<file path="src/rtl/muldiv_hilo_ctrl.sv">
// Multi-cycle MULT/MULTU/DIV/DIVU sequencer and owner of the HI/LO registers.
// Shift-add multiply and restoring divide on magnitudes, one bit per cycle,
// followed by a single sign-fix cycle that writes HI/LO and pulses done.
module muldiv_hilo_ctrl #(
   parameter int unsigned WIDTH = 32
) (
   input  logic             clk,
   input  logic             reset_n,
   input  logic             op_valid,
   input  logic [1:0]       op,
   input  logic             unsign,
   input  logic [WIDTH-1:0] reg_read_a,
   input  logic [WIDTH-1:0] reg_read_b,
   input  logic             hilo_read,
   output logic             busy,
   output logic             stall,
   output logic             done,
   output logic [WIDTH-1:0] hi,
   output logic [WIDTH-1:0] lo
);

   localparam int unsigned CW = (WIDTH > 1) ? $clog2(WIDTH) : 1;

   typedef enum logic [1:0] {S_IDLE, S_RUN, S_FIX} state_t;
   typedef enum logic [1:0] {OP_MULT, OP_DIV, OP_MTHI, OP_MTLO} op_t;

   state_t             state, state_next;
   logic [CW-1:0]      cnt;
   logic [2*WIDTH-1:0] acc;        // mult: {product_hi, multiplier}; div: {remainder, quotient}
   logic [WIDTH-1:0]   mag_a;      // multiplicand magnitude (mult), unused by div after load
   logic [WIDTH-1:0]   mag_b;      // divisor magnitude (div)
   logic [WIDTH-1:0]   raw_a;      // unmodified dividend for divide-by-zero
   logic               is_div;
   logic               neg_q;      // negate product / quotient
   logic               neg_r;      // negate remainder (dividend sign)
   logic               div_zero;

   logic               accept;
   logic               neg_a_in, neg_b_in;
   logic [WIDTH-1:0]   abs_a, abs_b;
   logic [WIDTH:0]     mul_sum;
   logic [2*WIDTH-1:0] mul_next;
   logic [WIDTH:0]     rem_sh;
   logic               div_ge;
   logic [WIDTH-1:0]   div_sub;
   logic [2*WIDTH-1:0] div_next;
   logic [2*WIDTH-1:0] prod_fix;
   logic [WIDTH-1:0]   quo_fix, rem_fix;

   // Operand magnitudes and one iteration of each algorithm
   always_comb begin
      accept   = op_valid & ~busy;
      neg_a_in = ~unsign & reg_read_a[WIDTH-1];
      neg_b_in = ~unsign & reg_read_b[WIDTH-1];
      abs_a    = neg_a_in ? -reg_read_a : reg_read_a;
      abs_b    = neg_b_in ? -reg_read_b : reg_read_b;
      mul_sum  = {1'b0, acc[2*WIDTH-1:WIDTH]} + {1'b0, (acc[0] ? mag_a : {WIDTH{1'b0}})};
      mul_next = {mul_sum, acc[WIDTH-1:1]};
      // Shifted remainder needs WIDTH+1 bits; the difference always fits WIDTH bits when taken.
      rem_sh   = acc[2*WIDTH-1:WIDTH-1];
      div_ge   = rem_sh >= {1'b0, mag_b};
      div_sub  = rem_sh[WIDTH-1:0] - mag_b;
      div_next = div_ge ? {div_sub, acc[WIDTH-2:0], 1'b1}
                        : {rem_sh[WIDTH-1:0], acc[WIDTH-2:0], 1'b0};
      prod_fix = neg_q ? -acc : acc;
      quo_fix  = neg_q ? -acc[WIDTH-1:0] : acc[WIDTH-1:0];
      rem_fix  = neg_r ? -acc[2*WIDTH-1:WIDTH] : acc[2*WIDTH-1:WIDTH];
   end

   // State register
   always_ff @(posedge clk or negedge reset_n) begin
      if (!reset_n) state <= S_IDLE;
      else          state <= state_next;
   end

   // Next-state logic
   always_comb begin
      state_next = state;
      case (state)
         S_IDLE: if (accept && !op[1]) state_next = S_RUN;
         S_RUN:  if (cnt == '0)        state_next = S_FIX;
         S_FIX:                        state_next = S_IDLE;
         default:                      state_next = S_IDLE;
      endcase
   end

   // Status outputs
   always_comb begin
      busy  = (state != S_IDLE);
      stall = busy & (op_valid | hilo_read);
   end

   // Datapath: operand latch, iteration, HI/LO writeback and done pulse
   always_ff @(posedge clk or negedge reset_n) begin
      if (!reset_n) begin
         cnt      <= '0;
         acc      <= '0;
         mag_a    <= '0;
         mag_b    <= '0;
         raw_a    <= '0;
         is_div   <= 1'b0;
         neg_q    <= 1'b0;
         neg_r    <= 1'b0;
         div_zero <= 1'b0;
         hi       <= '0;
         lo       <= '0;
         done     <= 1'b0;
      end else begin
         done <= (state == S_FIX);
         case (state)
            S_IDLE: begin
               if (accept) begin
                  case (op_t'(op))
                     OP_MTHI: hi <= reg_read_a;
                     OP_MTLO: lo <= reg_read_a;
                     default: begin
                        is_div   <= op[0];
                        mag_a    <= abs_a;
                        mag_b    <= abs_b;
                        raw_a    <= reg_read_a;
                        neg_q    <= neg_a_in ^ neg_b_in;
                        neg_r    <= neg_a_in;
                        div_zero <= (reg_read_b == '0);
                        acc      <= op[0] ? {{WIDTH{1'b0}}, abs_a} : {{WIDTH{1'b0}}, abs_b};
                        cnt      <= CW'(WIDTH - 1);
                     end
                  endcase
               end
            end
            S_RUN: begin
               acc <= is_div ? div_next : mul_next;
               cnt <= cnt - 1'b1;
            end
            S_FIX: begin
               if (!is_div) begin
                  hi <= prod_fix[2*WIDTH-1:WIDTH];
                  lo <= prod_fix[WIDTH-1:0];
               end else if (div_zero) begin
                  hi <= raw_a;
                  lo <= '1;
               end else begin
                  hi <= rem_fix;
                  lo <= quo_fix;
               end
            end
            default: ;
         endcase
      end
   end

endmodule
</file>
<file path="config.mk">
export PLATFORM = asap7
export DESIGN_NAME = muldiv_hilo_ctrl
export DESIGN_NICKNAME = d
export VERILOG_FILES = /design/src/rtl/muldiv_hilo_ctrl.sv
export SDC_FILE = /design/constraint.sdc
export NUM_CORES = 1
export LEC_CHECK = 0
export BUFFER_PORTS_ARGS = -buffer_cell BUFx2_ASAP7_75t_R
export CAP_MARGIN = 20
export CORE_ASPECT_RATIO = 0.7
export CORE_MARGIN = 2.5
export CORE_UTILIZATION = 60
export CORNER = TC
export DETAILED_ROUTE_END_ITERATION = 8
export GPL_ROUTABILITY_DRIVEN = 0
export PLACE_DENSITY = 0.78
export SYNTH_ARGS = -nofsm -noshare
export SYNTH_HDL_FRONTEND = slang
export SYNTH_SLANG_ARGS = --single-unit
</file>
<file path="constraint.sdc">
# times in ps, capacitances in fF
create_clock -name clk -period 1254 [get_ports clk]
set_clock_uncertainty 10 [all_clocks]
set_input_delay 188.1 -clock clk [delete_from_list [all_inputs] [get_ports clk]]
set_output_delay 188.1 -clock clk [all_outputs]
set_load 2 [all_outputs]
</file>
==> flow_summary.ini <==
[outcome]
status = complete, no violations

[synthesis]
synth_comb_area_leader = compound AO/OA/AOI/OAI gates
synth_area_per_cell_um2 = 0.127
synthTopCellsByArea = DFFASRHQNx1 28%, XNOR2x2 12%, AO21x1 7.5%
synth.most_common_cell = AO21x1
yosys.area.top_type = DFFASRHQNx1
ys.flop_type = DFFASRHQNx1
ys_async_sr_fraction = 1.00
synth-seq-cells = 235
synth_top_area_share = 0.275
synth.top_cells.by_count = 277 x AO21x1, 247 x XNOR2x2, 235 x DFFASRHQNx1
synth_xor_area_frac = 0.147
ys_seq_area_frac = 0.275
synth_cell_type_count = 38
yosys.area_share.adder = 0.0134
synthCells = 2550
synth-simple-area-share = 0.221
synth_warnings = 1
synth_compound_area_frac = 0.277
synth_area_um2 = 324

[floorplan]
dieWidth_um = 32.8
core_area_um2 = 531
dieArea_um2 = 800
die_h_um = 24.4
initial_core_util = 0.609
boundaryPins = 138
num_rows = 71

[global_routing]
overflow = 0
grt_usage = 0.133
grt_start_max_net_pins = 101
grt_pass1_wl_um = 13400
grt_pass1_vias = 22100

[timing]
finalHoldViolCount = 0
finalMaxSlewViolations = 0
hold_slack_ps = 60.6
rsz0062_at_grt = false
worst_slew_pin_slew_ps = 304
period_share = 0.504
finalSetupTns_ps = 0
slew_headroom = 0.0510
finalSetupViolCount = 0
max_freq_mhz = 1580
period_needed_ps = 632

[detailed_routing]
drt-m2-wl_um = 3050
dr_wl_m3_um = 4180
drtIter0Drc = 907
avgViaCountPerCell = 8.86
wirelength_um = 9280
drt_first_pass_iters = 4
drt-wirelength-per-cell_um = 3.16
num_vias = 26100
m4_length_um = 1720
drc_errors = 0
ant_nets = 0

[power_and_ir_drop]
powerDensity_nw_per_um2 = 6230
power_w = 0.00213
power_leakage_nw = 243
peakVddDrop_mv = 2.39

[clocking]
clock_latency_ps = 88
cts-root-buf = BUFx8
clkSinkCount = 235
numCtsBuffers = 15
cts_setup_buffers = 0
cts_max_level = 1
path_clk_slew_ps = 18
hold_buffers = 0
cts_resized = 0
cts.path.max_buffers = 3
cts_tree = built

[placed_design]
hpwlAfterDp_um = 7100
io_buffers = 137
dp_cells = 2916
placed_area_um2 = 336

[finish]
stdcell_count = 2940
multiInputGateArea_um2 = 213
regArea_um2 = 89.1
fin_nets = 2828
drive_above_1_share = 0.400
antenna_cells = 0
finalInstanceArea_um2 = 342
synthToLayoutAreaGrowth_pct = 5.61
fillers = 2873

[setup_path]
cp.required_ps = 1322
arrival_ps = 701
end_kind = flip-flop
crit_type = flip-flop to flip-flop
worst-path-max-fanout = 18
cp-start-kind = flip-flop

[hold_path]
hold_class = flip-flop to flip-flop

[job]
drv_cap = 0
-- per-stage QoR --
stage / util / setup slack (ps)
2_1_floorplan: - / 627
3_3_place_gp: 0.633 / 587
3_5_place_dp: 0.633 / 581
4_1_cts: 0.644 / 645
5_1_grt: 0.644 / 619
6_report: 0.644 / 622
-- power by group --
group	switching, W	total, W	leakage (nW)	internal [W]
clock network	0.0000844	0.000166	7.94	0.0000819
logic	0.000630	0.00144	192	0.000809
registers	0.000182	0.000523	42.5	0.000341
total	0.000896	0.00213	243	0.00123
-- placed cells by master (no fill, tap or decap), drive strengths merged, types with 132 or more instances in the layout --
| cell | instances |
|---|---|
| DFFASRHQN | 235 |
| AND2 | 216 |
| BUF | 173 |
| XNOR2 | 249 |
| OA21 | 135 |
| INV | 164 |
| AO21 | 277 |
| NAND2 | 154 |
| TIEHI | 235 |
| OA211 | 136 |
| AOI21 | 132 |
-- logic make-up (layout without fill, tap and decap cells) --
| family | after synthesis | count (layout) |
|---|---|---|
| AO/OA/AOI/OAI | 830 | 830 |
| AND/OR/NAND/NOR | 796 | 796 |
| buffers and inverters | 360 | 338 |
| XOR/XNOR | 296 | 296 |
| flip-flops | 235 | 235 |
| adder cells (fa/ha/maj) | 32 | 32 |
| other | 1 | 235 |
-- state kept, by name, indices dropped and copies added, names as in the netlist --
name and cells:
acc 64, cnt 5, div_zero 1, done 1
hi 32, is_div 1, lo 32, mag_a 32
mag_b 32, neg_q 1, neg_r 1, raw_a 31
state 2
-- worst paths after layout --
check / slack, ps / depth (start not counted) / end / from
worst min register to register: 61 / 1 / cnt[3]$_DFFE_PN0P_ / cnt[3]$_DFFE_PN0P_
worst max-delay path: 622 / 10 / acc[61]$_DFFE_PN0P_ / acc[41]$_DFFE_PN0P_
worst max register to register: 622 / 10 / acc[61]$_DFFE_PN0P_ / acc[41]$_DFFE_PN0P_
max in group asynchronous: 911 / 2 / acc[26]$_DFFE_PN0P_ / reset_n
worst min-delay path: 61 / 1 / cnt[3]$_DFFE_PN0P_ / cnt[3]$_DFFE_PN0P_
min in group asynchronous: 88 / 1 / mag_b[23]$_DFFE_PN0P_ / reset_n
-- worst max-delay path, cell delays in order, from the launching register on --
cell and delay, ps:
DFFASRHQNx1 116, INVx1 75, AO22x1 51, AO221x1 31, OA211x2 46, AOI22x1 24
AOI21x1 46, OR2x2 65, OA211x2 62, AO32x1 32, AO222x2 42
-- routing by layer --
metal	vias up	part of all wire	track usage
M5	13	0.034	0.0256
M4	237	0.19	0.0613
M7	-	0	0
M3	2555	0.45	0.252
M2	14300	0.33	0.315
M1	8981	-	-
M6	0	0.00097	0
-- final cells by class --
class / instances / area share
well taps: 178 / 0.0152
clock inverters: 5 / 0.00188
clock buffers: 19 / 0.0140
tie cells: 235 / 0.0301
flip-flops and latches: 235 / 0.261
inverters: 160 / 0.0206
multi-input cells: 1954 / 0.623
repair buffers: 154 / 0.0346
No activity file was read; power rests on OpenSTA's default activity.
